**config.mk**
```make
export PLATFORM = asap7
export DESIGN_NAME = vga_timing_gen
export DESIGN_NICKNAME = d
export VERILOG_FILES = /design/src/rtl/vga_pkg.sv /design/src/rtl/vga_clk_div.sv /design/src/rtl/vga_timing_gen.sv
export SDC_FILE = /design/constraint.sdc
export NUM_CORES = 1
export LEC_CHECK = 0
export BUFFER_PORTS_ARGS = -buffer_cell BUFx2_ASAP7_75t_R
export CORE_MARGIN = 2
export CORE_UTILIZATION = 40
export CORNER = BC
export DETAILED_ROUTE_END_ITERATION = 16
export GPL_TIMING_DRIVEN = 0
export PLACE_DENSITY_LB_ADDON = 0.25
export SKIP_LAST_GASP = 1
export SYNTH_ARGS = -nofsm -noshare
export SYNTH_HDL_FRONTEND = slang
export SYNTH_SLANG_ARGS = --single-unit
```
**constraint.sdc**
```tcl
# times in ps, capacitances in fF
create_clock -name Clk -period 194 [get_ports Clk]
set_input_delay 29.1 -clock Clk [delete_from_list [all_inputs] [get_ports Clk]]
set_output_delay 29.1 -clock Clk [all_outputs]
set_load 10 [all_outputs]
```
**src/rtl/vga_pkg.sv**
```systemverilog
// Shared VGA 640x480@60 timing constants, coordinate and colour types for the
// frogger display path.
package vga_pkg;

  localparam int H_VISIBLE = 640;
  localparam int H_FP      = 16;
  localparam int H_SYNC    = 96;
  localparam int H_BP      = 48;
  localparam int H_TOTAL   = H_VISIBLE + H_FP + H_SYNC + H_BP;

  localparam int V_VISIBLE = 480;
  localparam int V_FP      = 10;
  localparam int V_SYNC    = 2;
  localparam int V_BP      = 33;
  localparam int V_TOTAL   = V_VISIBLE + V_FP + V_SYNC + V_BP;

  localparam int H_SYNC_START = H_VISIBLE + H_FP;
  localparam int H_SYNC_END   = H_SYNC_START + H_SYNC;
  localparam int V_SYNC_START = V_VISIBLE + V_FP;
  localparam int V_SYNC_END   = V_SYNC_START + V_SYNC;

  localparam int CLK_DIV = 2;

  typedef logic [10:0] coord_t;

  typedef struct packed {
    logic [7:0] r;
    logic [7:0] g;
    logic [7:0] b;
  } rgb_t;

  // Half-open window test [lo, hi) on a raster coordinate.
  function automatic logic in_window(coord_t v, int lo, int hi);
    return (v >= coord_t'(lo)) && (v < coord_t'(hi));
  endfunction

endpackage

```
**src/rtl/vga_clk_div.sv**
```systemverilog
// Pixel-rate divider: a one-Clk pixel enable (pe) on the last Clk of every
// pixel, and a registered ~50% duty VGA_CLK for the DAC.
module vga_clk_div #(
  parameter int CLK_DIV = 2
) (
  input  logic clk,
  input  logic rst_n,
  output logic pe,
  output logic vga_clk
);

  localparam int DW = (CLK_DIV > 2) ? $clog2(CLK_DIV) : 1;

  typedef logic [DW-1:0] div_t;

  div_t div;
  div_t div_next;

  assign pe       = (div == div_t'(CLK_DIV - 1));
  assign div_next = pe ? '0 : div + div_t'(1);

  // vga_clk is computed from div_next so the register mirrors the current div
  // phase: low for the first half of a pixel, high for the second.
  always_ff @(posedge clk or negedge rst_n) begin
    if (!rst_n) begin
      div     <= '0;
      vga_clk <= 1'b0;
    end else begin
      // NOTE: non-blocking assignments in clocked blocks so every register
      // samples pre-edge values regardless of statement order.
      div     <= div_next;
      vga_clk <= (div_next >= div_t'(CLK_DIV / 2));
    end
  end

endmodule

```
**src/rtl/vga_timing_gen.sv**
```systemverilog
// Raster source and video sink: DrawX/DrawY to color_mapper, registered colour
// aligned with HS/VS/BLANK_N one pixel later, and a per-frame frame_start pulse.
module vga_timing_gen
  import vga_pkg::coord_t, vga_pkg::rgb_t, vga_pkg::in_window;
#(
  parameter int CLK_DIV   = vga_pkg::CLK_DIV,
  parameter int H_VISIBLE = vga_pkg::H_VISIBLE,
  parameter int H_FP      = vga_pkg::H_FP,
  parameter int H_SYNC    = vga_pkg::H_SYNC,
  parameter int H_BP      = vga_pkg::H_BP,
  parameter int V_VISIBLE = vga_pkg::V_VISIBLE,
  parameter int V_FP      = vga_pkg::V_FP,
  parameter int V_SYNC    = vga_pkg::V_SYNC,
  parameter int V_BP      = vga_pkg::V_BP
) (
  input  logic       Clk,
  input  logic       Reset_n,
  output coord_t     DrawX,
  output coord_t     DrawY,
  input  logic [7:0] Red_in,
  input  logic [7:0] Green_in,
  input  logic [7:0] Blue_in,
  output logic [7:0] VGA_R,
  output logic [7:0] VGA_G,
  output logic [7:0] VGA_B,
  output logic       VGA_HS,
  output logic       VGA_VS,
  output logic       VGA_BLANK_N,
  output logic       VGA_CLK,
  output logic       frame_start
);

  localparam int H_TOTAL      = H_VISIBLE + H_FP + H_SYNC + H_BP;
  localparam int V_TOTAL      = V_VISIBLE + V_FP + V_SYNC + V_BP;
  localparam int H_SYNC_START = H_VISIBLE + H_FP;
  localparam int H_SYNC_END   = H_SYNC_START + H_SYNC;
  localparam int V_SYNC_START = V_VISIBLE + V_FP;
  localparam int V_SYNC_END   = V_SYNC_START + V_SYNC;

  logic   pe;
  coord_t hc;
  coord_t vc;
  coord_t hc_next;
  coord_t vc_next;
  logic   h_last;
  logic   v_last;
  logic   vis;
  logic   h_sync;
  logic   v_sync;
  rgb_t   pix_in;
  rgb_t   pix_q;

  vga_clk_div #(
    .CLK_DIV (CLK_DIV)
  ) u_clk_div (
    .clk     (Clk),
    .rst_n   (Reset_n),
    .pe      (pe),
    .vga_clk (VGA_CLK)
  );

  // ---------------------------------------------------------------------------
  // Raster counters: advance once per pixel, vc steps when hc wraps.
  // ---------------------------------------------------------------------------
  assign h_last = (hc == coord_t'(H_TOTAL - 1));
  assign v_last = (vc == coord_t'(V_TOTAL - 1));

  always_comb begin
    // NOTE: defaults first in always_comb so no path can leave a variable
    // unassigned and infer a latch.
    hc_next = hc;
    vc_next = vc;
    if (pe) begin
      hc_next = h_last ? '0 : hc + coord_t'(1);
      if (h_last) begin
        vc_next = v_last ? '0 : vc + coord_t'(1);
      end
    end
  end

  always_ff @(posedge Clk or negedge Reset_n) begin
    if (!Reset_n) begin
      hc <= '0;
      vc <= '0;
    end else begin
      hc <= hc_next;
      vc <= vc_next;
    end
  end

  assign DrawX = hc;
  assign DrawY = vc;

  // ---------------------------------------------------------------------------
  // Output stage: colour returned by color_mapper for (hc,vc) is registered on
  // the pe that leaves that pixel, so sync/blank are registered alongside it.
  // ---------------------------------------------------------------------------
  assign vis    = (hc < coord_t'(H_VISIBLE)) && (vc < coord_t'(V_VISIBLE));
  assign h_sync = in_window(hc, H_SYNC_START, H_SYNC_END);
  assign v_sync = in_window(vc, V_SYNC_START, V_SYNC_END);
  assign pix_in = '{r: Red_in, g: Green_in, b: Blue_in};

  always_ff @(posedge Clk or negedge Reset_n) begin
    if (!Reset_n) begin
      pix_q       <= '0;
      VGA_HS      <= 1'b1;
      VGA_VS      <= 1'b1;
      VGA_BLANK_N <= 1'b0;
      frame_start <= 1'b0;
    end else begin
      // One Clk wide: only the pe that wraps (799,524) -> (0,0) raises it.
      frame_start <= pe && h_last && v_last;
      if (pe) begin
        pix_q       <= vis ? pix_in : '0;
        VGA_HS      <= ~h_sync;
        VGA_VS      <= ~v_sync;
        VGA_BLANK_N <= vis;
      end
    end
  end

  assign VGA_R = pix_q.r;
  assign VGA_G = pix_q.g;
  assign VGA_B = pix_q.b;

endmodule

```
After elaboration in Yosys (flattened, before gate mapping). Cells that the tools add are included.

Word-level logic and storage cells: 35. Register bits: 52.

Reductions and logical operators: 6. Add/subtract/negate cells: 3. Bitwise operators: 2. Equality and inequality tests: 2. Mux-type cells: 4. Order comparisons: 7.

Operators with widths (number): 24-bit 2-to-1 mux (1); 11-bit by 1-bit adder with 11-bit output (second input constant) (2); 11-bit by 10-bit equality test with 1-bit output (second input constant) (2); 11-bit by 10-bit < comparator with 1-bit output (second input constant) (2); 11-bit by 9-bit < comparator with 1-bit output (second input constant) (2); 11-bit 2-to-1 mux (2); 11-bit by 10-bit greater-or-equal comparator with 1-bit output (second input constant) (1); 11-bit by 9-bit greater-or-equal comparator with 1-bit output (second input constant) (1); 1-bit logical AND (5); 1-bit NOT (2); 2-bit AND reduction (1); 1-bit adder (second input constant) (1); 1-bit greater-or-equal comparator (second input constant) (1); 1-bit 2-to-1 mux (1).

Logic depth before layout (Yosys ltp). Gate-level depths: netlist (run 1).

Word-level depth: 3. Gate-level depth with buffers: 6.

By module. From an unflattened synthesis (run 1), not the netlist that was laid out.

Cells, all modules: 211. Area, all modules: 33.709 µm².

By module, submodules not included: vga_timing_gen (cells each 207, instances 1, area an instance 33.140 µm², seq. area each 18.954 µm²); vga_clk_div (cells each 4, instances 1, area an instance 0.569 µm², seq. area each 0.379 µm²).

Least setup slack after synthesis (run 1). Ideal clock, no wire load.

Kind: reg-to-reg. Start: register u_clk_div.div, in the netlist u_clk_div.pe. End: register vc[4], in the netlist DrawY[4]. Path slack: -6.1 ps. Cell stages (with the launch flop): 6. Arrival time: 184.8 ps. Path buffers: 1. Cells stage by stage: DFFASRHQNx1 > OR5x1 > OR5x1 > BUFx6f > NOR2x1 > XNOR2x1.

Cells in the longest elaborated chain, start to end: 1.

Ends and longest elaborated chain: start: declaration (RTL line vga_clk_div.sv:16) `div_t div;`; start signal: assignment (RTL line vga_clk_div.sv:31) `div <= div_next;`; 2-bit AND reduction (no line); end signal: assignment (RTL line vga_timing_gen.sv:87) `vc <= vc_next;`; end: declaration (RTL line vga_timing_gen.sv:42) `coord_t vc;`.

No other way between the ends. A chain may end at the register's enable or synchronous reset.

Worst setup path after layout (run 1).
Start: register hc[0], in the netlist DrawX[0]. End: register vc[0], in the netlist DrawY[0].

Cells in the longest elaborated chain, start to end: 2.

Ends and longest elaborated chain: start: declaration (RTL line vga_timing_gen.sv:41) `coord_t hc;`; start signal: assignment (RTL line vga_timing_gen.sv:86) `hc <= hc_next;`; 11-bit by 10-bit equality test with 1-bit output (RTL line vga_timing_gen.sv:65) `assign h_last = (hc == coord_t'(H_TOTAL - 1));`; 2-bit AND reduction (no line).

No other way between the ends.

==> impl_metrics.yaml, run 1 <==
outcome:
  result_of_the_run: "finished with violations"
  failed_checks: "setup timing"
yosys:
  seq_area_frac_synth_pct: 55.0
  synth-warning-count: 1
  synth.ff_latch_count: 51
  syn-instance-count: 222
  post_synth_num_cell_types: 30
  yosysMostFrequentCell: "DFFASRHQNx1"
  share_of_yosys_cell_area_claimed_by_the_top_area_cell_type_pct: 55.0
  synthTopCellsByArea: "DFFASRHQNx1, AO22x1, INVx1"
  synth_top_cell_by_area: "DFFASRHQNx1"
  synth_common_cells: "DFFASRHQNx1, INVx1, AO22x1"
  post_synth.cell_area_avg_um2: 0.158
  synth.cell_area_um2: 35.2
  synth_ff_type: "DFFASRHQNx1"
  async_reset_ff_share_pct: 100
final_layout:
  synthToLayoutAreaGrowth_pct: 39.8
  drive_gt1_share_pct: 42.1
  stdcell_count: 465
  final_core_occ_pct: 57.7
  antenna_cells_inserted: 0
  fin_area_um2: 49.2
  layout.nets: 422
hold_path:
  hp-class: "input port to flip-flop"
detailed_routing:
  drt-vias-per-instance: 5.74
  ant_nets: 0
  drt_pass1_iterations: 3
  routed_wirelength_um: 800
  drt_first_iter_violations: 46
  drt-wirelength-per-cell_um: 1.72
  detailroute.via_count: 2671
  drc_violations_left: 0
worst_setup_path:
  required_ps: 224
  critPathLaunchType: "flip-flop"
  timing.critical_path.fanout_max: 8
  timing.setup.critical_path_class: "flip-flop to flip-flop"
  worstSetupEndpointType: "flip-flop"
  worst_ep_arrival_time_ps: 230
  reg2reg_setup_slack_ps: -6
clock_network:
  worst_setup_hold_path_clk_slew_ps: 38
  cts_tree: "built"
  clkLatencyLatePin_ps: 44
  cts-root-buf: "BUFx2"
  cts.htree.levels: 2
  tritoncts.num_buffers: 5
  clock_sinks: 51
  cts_max_path_buffers: 2
sta:
  grt_setup_unrepaired: "yes"
  timing.setup.tns_ps: -21.4
  maxSlewViolCount: 0
  max-slew-margin-rel_pct: 47.3
  timing.clock.skew_ps: 4.51
  setup_ws_ps: -6.17
  fmaxAchievable_ghz: 5.00
  setup_viol_count_final: 7
  timing_hold_violations_final: 0
  worst_pin_slew_ps: 169
  min_period_ps: 200
  layout_worst_path_cycle_share_pct: 103
global_route:
  grt_pass1_wl_um: 1270
  grt_remaining_overflow: 0
  grt_use_total_pct: 5.39
  maximum_number_of_pins_on_one_net_before_global_route_repair: 52
  first_global_vias: 2482
placement:
  gp_routability_congestion: 0.532
  place_area_um2: 44.9
  port_buffers: 76
  hpwl_after_detailed_placement_um: 588
  dp_cells: 416
floorplan:
  core_region_area_um2: 85.3
  core.rowCount: 34
  ioPinCount: 77
  initial_core_util_pct: 41.2
  die_height_um: 13.4
  die_w_um: 13.4
  floorplan.die_area_um2: 179
pwr:
  power_leakage_nw: 24.2
  max-vdd-ir-drop_mv: 4.23
  power_density_nw_per_um2: 11700
job:
  cap_viol_max_count: 0
state kept, by name (all words and copies together) (netlist names):
name          flops
DrawX            11
DrawY            11
VGA_B             8
VGA_BLANK_N       1
VGA_G             8
VGA_HS            1
VGA_R             8
VGA_VS            1
frame_start       1
u_clk_div.pe      1
per-layer routing:
metal / up-vias / wire length, um / track usage, %
M5: 0 / 35 / 1.67
M4: 38 / 91 / 2.60
M3: 165 / 353 / 10.2
M1: 1025 / - / -
M6: 0 / 0 / 0
M7: - / 0 / 0
M2: 1443 / 318 / 12.0
logic make-up (layout without fill, tap and decap cells):
kind of cell    after synthesis  in the layout  share of synthesized area, %
buf+inv                      62            187                          8.87
other cells                   1             51                         0.124
flops                        51             51                          55.0
xor+xnor                     13             13                          6.09
compound gates               43             43                          15.5
simple gates                 52             52                          14.5
final cells by class:
type | count | area [um^2]
Buffer | 11 | 0.933
Clock buffer | 5 | 0.365
Clock inverter | 3 | 0.481
Fill cell | 470 | 36.1
Inverter | 51 | 2.29
Multi-Input combinational cell | 108 | 12.8
Sequential cell | 51 | 19.3
Tap cell | 68 | 1.98
Tie cell | 51 | 2.23
Timing Repair Buffer | 117 | 8.78
worst paths after layout:
| path | startpoint | endpoint | cells past startpoint |
|---|---|---|---|
| min in group asynchronous | Reset_n | VGA_B[6] | 1 |
| max in group asynchronous | Reset_n | VGA_VS | 1 |
| min reg2reg | VGA_HS | VGA_HS | 1 |
| min | Green_in[1] | VGA_G[1] | 3 |
| max | DrawX[0] | DrawY[0] | 5 |
| max reg2reg | DrawX[0] | DrawY[0] | 5 |
layout by cell type (no fill, tap or decap), drive strengths merged, types with 3 or more instances in the layout:
master | Yosys | final
BUF | 11 | 133
OR5 | 5 | 5
TIEHI | 1 | 51
AO21 | 5 | 5
OAI21 | 4 | 4
AND4 | 4 | 4
NAND2 | 5 | 5
INV | 51 | 53
DFFASRHQN | 51 | 51
OR4 | 8 | 8
AND5 | 3 | 3
XNOR2 | 12 | 12
OR3 | 8 | 8
AND3 | 3 | 3
NOR2 | 8 | 8
AO22 | 25 | 25
AND2 | 5 | 5
power breakdown:
| part | leakage, nW | internal, mW | switching (mW) | total (mW) |
|---|---|---|---|---|
| sequential | 5.74 | 0.283 | 0.00269 | 0.286 |
| combinational | 18.0 | 0.0323 | 0.0669 | 0.0992 |
| clock | 0.426 | 0.0483 | 0.141 | 0.189 |
critical path, cell delays in order (launching register included):
cell	delay, ps
DFFASRHQNx1	51
OR5x1	37
OR5x1	44
BUFx6f	23
AO21x1	19
AOI21x1	9
through the flow:
stage | setup WS (ps) | power (mW) | hold WS, ps
6_report | -6.17 | 0.574 | 3.72
3_5_place_dp | -19.2 | 0.383 | 39.3
2_1_floorplan | -5.87 | 0.351 | 3.31
3_3_place_gp | -19.0 | 0.383 | 38.7
4_1_cts | -6.95 | 0.580 | 3.30
5_1_grt | -10.8 | 0.596 | 0.585
repair_timing:
action / CTS / global route
hold buffers: 24 / 0
pin swaps: 6 / 7
resized for setup: 3 / 5
hold endpoints to repair: 24 / 0
setup buffers: 10 / 7
setup endpoints to repair: 32 / 37
(Power assumes the default switching activity.)
==> inputs of run 2 (changes only) <==
==> constraint.sdc (replaced) <==
# times in ps, capacitances in fF
create_clock -name Clk -period 250 [get_ports Clk]
set_input_delay 37.5 -clock Clk [delete_from_list [all_inputs] [get_ports Clk]]
set_output_delay 37.5 -clock Clk [all_outputs]
set_load 10 [all_outputs]
==> run 2 against run 1 <==
  * The flow now finishes without violations
  * Flip-flop and latch count unchanged
  * Global-route usage about the same
  * Power down 22%
  * Via count down 0.41%
  * Register-to-register slack better by 33 ps
  * Sequential share of layout area up 1.4 points
  * Combinational power down 22%
  * Sequential power down 22%
  * Routed wire length down 0.13%
  * Critical endpoint is now DrawY[4]
  * Largest cell class unchanged
  * Largest power group unchanged
==> impl_metrics.yaml, run 2 (synthesis gave the netlist of run 1 again) <==
outcome:
  result_of_the_run: "completed"
worst_setup_path:
  rr_worst_depth: 5
  critical_path.reg2reg.startpoint: "u_clk_div.pe"
  worst_ep_arrival_time_ps: 252
  critPathLaunchType: "flip-flop"
  cpMaxStageDelayCell: "DFFASRHQNx1"
  path_cells: "OR5x1, OR5x1, BUFx6f, NOR2x1, XNOR2x1"
  timing.critical_path.fanout_max: 10
  path_common_cell: "OR5x1"
  max_stage_delay_ps: 61
  required_ps: 279
  timing.setup.critical_path_class: "flip-flop to flip-flop"
  worst_r2r_endpoint: "DrawY[4]"
  worstSetupEndpointType: "flip-flop"
  reg2reg_setup_slack_ps: 27
detailed_routing:
  drt-wirelength-per-cell_um: 1.78
  drt_first_iter_violations: 65
  drt_pass1_iterations: 4
  ant_nets: 0
  detailroute.via_count: 2660
  drc_violations_left: 0
  routed-wl-m3_um: 352
  drt-vias-per-instance: 5.94
  detail_route.wirelength.m2_um: 330
  routed_wirelength_um: 799
  m4_wirelength_um: 83
floorplan:
  ioPinCount: 77
  initial_core_util_pct: 41.2
  core_region_area_um2: 85.3
  die_w_um: 13.4
  floorplan.die_area_um2: 179
  core.rowCount: 34
  die_height_um: 13.4
global_route:
  grt_pass1_wl_um: 1250
  grt_use_total_pct: 5.34
  grt_remaining_overflow: 0
  first_global_vias: 2373
  maximum_number_of_pins_on_one_net_before_global_route_repair: 52
clock_network:
  cts.htree.levels: 2
  cts_tree: "built"
  cts_max_path_buffers: 2
  cts-root-buf: "BUFx2"
  holdBufCountCts: 1
  tritoncts.num_buffers: 5
  cts_post_setup_buffers_inserted: 0
  clkLatencyLatePin_ps: 44
  cts_repair_resize_count: 0
  worst_setup_hold_path_clk_slew_ps: 38
  clock_sinks: 51
sta:
  layout_worst_path_cycle_share_pct: 89.3
  maxSlewViolCount: 0
  min_period_ps: 223
  worst_pin_slew_ps: 179
  fmaxAchievable_ghz: 4.48
  grt_setup_unrepaired: "no"
  timing.setup.tns_ps: 0
  max-slew-margin-rel_pct: 44.2
  setup_viol_count_final: 0
  setup_ws_ps: 26.7
  timing.clock.skew_ps: 4.94
  timing_hold_violations_final: 0
hold_path:
  hold_path_startpoint: "Blue_in[6]"
  hp-class: "input port to flip-flop"
  timing.hold.worst_endpoint: "VGA_B[6]"
  min_delay_path_depth: 3
final_layout:
  antenna_cells_inserted: 0
  final_cell_mix: "BUFx2, DFFASRHQNx1, TIEHIx1"
  synthToLayoutAreaGrowth_pct: 35.0
  layout.nets: 405
  fillers: 466
  stdcell_count: 448
  drive_gt1_share_pct: 37.6
  mostFrequentLayoutCell: "BUFx2"
placement:
  hpwl_after_detailed_placement_um: 593
  place_worst_setup_slack_ps: 35.1
  port_buffers: 76
  dp_cells: 416
  gp_routability_congestion: 0.523
job:
  cap_viol_max_count: 0
pwr:
  power.internal_mw: 0.282
  net_switching_share_of_the_total_power_pct: 36.6
  netSwitchingPower_mw: 0.163
  report.power.total_mw: 0.446
  power_leakage_nw: 21.4
  share_clk_of_total_power_pct: 32.9
  max-vdd-ir-drop_mv: 3.16
  power_density_nw_per_um2: 9390
  power.combinational.fraction_pct: 17.3
  seq_power_share_pct: 49.8
## run 2: layout make-up
cell class | count | area [um^2] | area share, %
multi-input combinational | 108 | 12.7 | 26.7
tap | 68 | 1.98 | 4.18
clock buffer | 5 | 0.365 | 0.768
buffer | 11 | 0.875 | 1.84
sequential | 51 | 19.3 | 40.7
tie | 51 | 2.23 | 4.70
clock inverter | 3 | 0.481 | 1.01
timing repair buffer | 100 | 7.29 | 15.4
inverter | 51 | 2.25 | 4.73
## run 2: through the flow
step | utilization (%) | hold WS (ps) | cell area (um^2)
floorplan | - | 11.7 | 37.4
global placement | 52.6 | 38.4 | 44.9
detailed placement | 52.6 | 38.7 | 44.9
CTS | 53.7 | 0.0498 | 45.8
global route | 55.7 | 9.99 | 47.5
finish | 55.7 | 12.8 | 47.5
## run 2: worst max path at each step
stage | start | end | slack [ps] | cells after the start
2_1_floorplan | u_clk_div.pe | DrawY[4] | 50 | 5
3_3_place_gp | u_clk_div.pe | DrawY[4] | 36 | 5
3_5_place_dp | u_clk_div.pe | DrawY[4] | 35 | 5
4_1_cts | u_clk_div.pe | DrawY[4] | 28 | 5
5_1_grt | u_clk_div.pe | DrawY[4] | 20 | 5
6_report | u_clk_div.pe | DrawY[4] | 27 | 5
## run 2: worst max-delay path: cells and delay by family, from the launching register on
family	cells	cell delay, ps
xor gates and xnor gates	1	17
buffers and inverters	1	23
DFF	1	61
and+or+nand+nor	3	105
## run 2: per-layer routing
layer	part of all wire (%)	global-route usage (%)
M7	0	0
M2	41	12.5
M6	0	0
M4	10	2.65
M5	4.1	1.54
M3	44	9.64
## run 2: power by group through the flow
stage	sequential (mW)	clock, mW	combinational, mW
2_1_floorplan	0.228	0	0.0442
3_3_place_gp	0.228	0	0.0686
3_5_place_dp	0.228	0	0.0689
4_1_cts	0.222	0.151	0.0695
5_1_grt	0.222	0.158	0.0812
6_report	0.222	0.147	0.0772
==> inputs of run 3 (changes only) <==
--- a/config.mk
+++ b/config.mk
@@ -5,6 +5,7 @@
 export SDC_FILE = /design/constraint.sdc
 export NUM_CORES = 1
 export LEC_CHECK = 0
+export ABC_AREA = 1
 export BUFFER_PORTS_ARGS = -buffer_cell BUFx2_ASAP7_75t_R
 export CORE_MARGIN = 2
 export CORE_UTILIZATION = 40
==> run 3 against run 2 <==
  * Core utilization decreased by 2.2 points
  * Routed wire length increased by 8.5%
  * Maximum frequency decreased by 5.4%
  * Critical path depth decreased by 1
  * Area after synthesis increased by 20%
  * First-iteration DRC count decreased by 7.7%
  * Sequential power increased by 2%
==> impl_metrics.yaml, run 3 <==
hold_path:
  hp-class: "input port to flip-flop"
sta:
  setup_ws_ps: 14.0
  setup_viol_count_final: 0
  worst_pin_slew_ps: 174
  max-slew-margin-rel_pct: 45.8
  layout_worst_path_cycle_share_pct: 94.4
  grt_setup_unrepaired: "no"
  min_period_ps: 236
  timing.setup.tns_ps: 0
  fmaxAchievable_ghz: 4.24
  timing.clock.skew_ps: 4.61
  timing_hold_violations_final: 0
  maxSlewViolCount: 0
worst_setup_path:
  required_ps: 213
  worst_ep_arrival_time_ps: 198
  timing.critical_path.fanout_max: 10
  timing.setup.critical_path_class: "flip-flop to primary output"
  worstSetupEndpointType: "primary output"
  critPathLaunchType: "flip-flop"
clock_network:
  tritoncts.num_buffers: 5
  clock_sinks: 51
  cts_tree: "built"
  cts.htree.levels: 2
  cts_repair_resize_count: 0
  cts_max_path_buffers: 2
  worst_setup_hold_path_clk_slew_ps: 36
  clkLatencyLatePin_ps: 43
  cts-root-buf: "BUFx2"
yosys:
  synthTopCellsByArea: "DFFASRHQNx1, OAI22x1, INVx1"
  synth_fa_ha_area_share_pct: 0
  synth.cell_area_um2: 42.1
  synth_common_cells: "INVx1, DFFASRHQNx1, OAI22x1"
  synth_top_cell_by_area: "DFFASRHQNx1"
  syn-instance-count: 286
  synthXorXnorAreaFrac_pct: 4.57
  seq_area_frac_synth_pct: 45.9
  synthSimpleGateAreaFrac_pct: 21.6
  async_reset_ff_share_pct: 100
  dominant_combinational_cell_family_by_area_after_synthesis: "simple AND/OR/NAND/NOR gates"
  synth_ff_type: "DFFASRHQNx1"
  synth_compound_area_share_pct: 16.2
  synth.ff_latch_count: 51
  share_of_yosys_cell_area_claimed_by_the_top_area_cell_type_pct: 45.9
  post_synth.cell_area_avg_um2: 0.147
  synth-warning-count: 1
  yosysMostFrequentCell: "INVx1"
  post_synth_num_cell_types: 31
final_layout:
  final_cell_mix: "BUFx2, INVx1, DFFASRHQNx1, TIEHIx1, OAI22x1"
  mostFrequentLayoutCell: "BUFx2"
  fillers: 541
  layout.nets: 469
  drive_gt1_share_pct: 37.2
  seq_area_um2: 19.3
  stdcell_count: 518
  multi_input_gate_area_in_the_final_layout_um2: 17.8
  antenna_cells_inserted: 0
  synthToLayoutAreaGrowth_pct: 29.5
placement:
  gp_routability_congestion: 0.517
  place_worst_setup_slack_ps: 55.9
  hpwl_after_detailed_placement_um: 679
  port_buffers: 76
  dp_cells: 486
global_route:
  first_global_vias: 2745
  maximum_number_of_pins_on_one_net_before_global_route_repair: 52
  grt_pass1_wl_um: 1430
  grt_use_total_pct: 5.26
  grt_remaining_overflow: 0
detailed_routing:
  ant_nets: 0
  routed-wl-m3_um: 401
  drt_pass1_iterations: 2
  routed_wirelength_um: 867
  m4_wirelength_um: 73
  detailroute.via_count: 2866
  drt-wirelength-per-cell_um: 1.67
  detail_route.wirelength.m2_um: 367
  drt-vias-per-instance: 5.53
  drt_first_iter_violations: 60
  drc_violations_left: 0
job:
  cap_viol_max_count: 0
floorplan:
  ioPinCount: 77
  initial_core_util_pct: 41.3
  floorplan.die_area_um2: 203
  die_height_um: 14.3
  die_w_um: 14.3
  core_region_area_um2: 102
  core.rowCount: 37
outcome:
  result_of_the_run: "completed"
pwr:
  max-vdd-ir-drop_mv: 3.79
  power_leakage_nw: 27.4
  power_density_nw_per_um2: 8630
run 3: final timing paths:
| check | start | endpoint | slack (ps) | cells after the start |
|---|---|---|---|---|
| max in group asynchronous | Reset_n | VGA_HS | 157 | 1 |
| hold / removal | Green_in[6] | VGA_G[6] | 12 | 4 |
| hold reg to reg | u_clk_div.pe | u_clk_div.pe | 33 | 0 |
| setup / recovery | u_clk_div.pe | VGA_CLK | 14 | 4 |
| setup reg to reg | DrawX[8] | DrawY[4] | 49 | 6 |
| min in group asynchronous | Reset_n | VGA_G[5] | 19 | 1 |
run 3: logic make-up (layout without fill, tap and decap cells):
kind of cell,after synthesis,in the layout
AND/OR/NAND/NOR,80,80
buffers and inverters,90,198
AO/OA/AOI/OAI,52,52
flip-flops,51,51
other,1,51
XOR/XNOR,12,12
run 3: power by group:
group | switching (mW) | total, mW | internal (mW) | leakage [nW]
sequential | 0.00594 | 0.226 | 0.220 | 5.74
combinational | 0.0552 | 0.0805 | 0.0253 | 21.1
clock | 0.103 | 0.164 | 0.0612 | 0.576
run 3: critical path: stages (launching register included):
cell	delay [ps]
DFFASRHQNx1	51
BUFx6f	20
INVx4	12
BUFx2	32
BUFx2	33
run 3: metal layers:
| layer | part of all wire (%) | vias up | GRT usage (%) |
|---|---|---|---|
| M1 | - | 1138 | - |
| M5 | 2.9 | 0 | 1.20 |
| M4 | 8.4 | 28 | 2.25 |
| M6 | 0 | 0 | 0 |
| M7 | 0 | - | 0 |
| M2 | 42 | 1572 | 12.4 |
| M3 | 46 | 128 | 9.81 |
run 3: timing repair:
item / CTS / global route
setup buffers: 0 / 0
hold buffers: 24 / 0
hold endpoints to repair: 24 / 0
run 3: final cells by class:
| type | instances | area share (%) |
|---|---|---|
| Sequential cell | 51 | 35.5 |
| Multi-Input combinational cell | 144 | 32.7 |
| Timing Repair Buffer | 100 | 13.4 |
| Inverter | 81 | 6.84 |
| Tie cell | 51 | 4.09 |
| Tap cell | 74 | 3.96 |
| Buffer | 9 | 2.19 |
| Clock buffer | 6 | 1.10 |
| Clock inverter | 2 | 0.321 |
run 3: stage by stage:
stage	power (mW)	area, um^2	hold WS [ps]	util [%]
detailed placement	0.305	52.0	33.5	51.0
finish	0.470	54.5	11.7	53.5
CTS	0.477	54.5	10.7	53.5
floorplan	0.279	44.3	11.7	-
global route	0.489	54.5	8.52	53.5
global placement	0.304	52.0	33.4	51.0
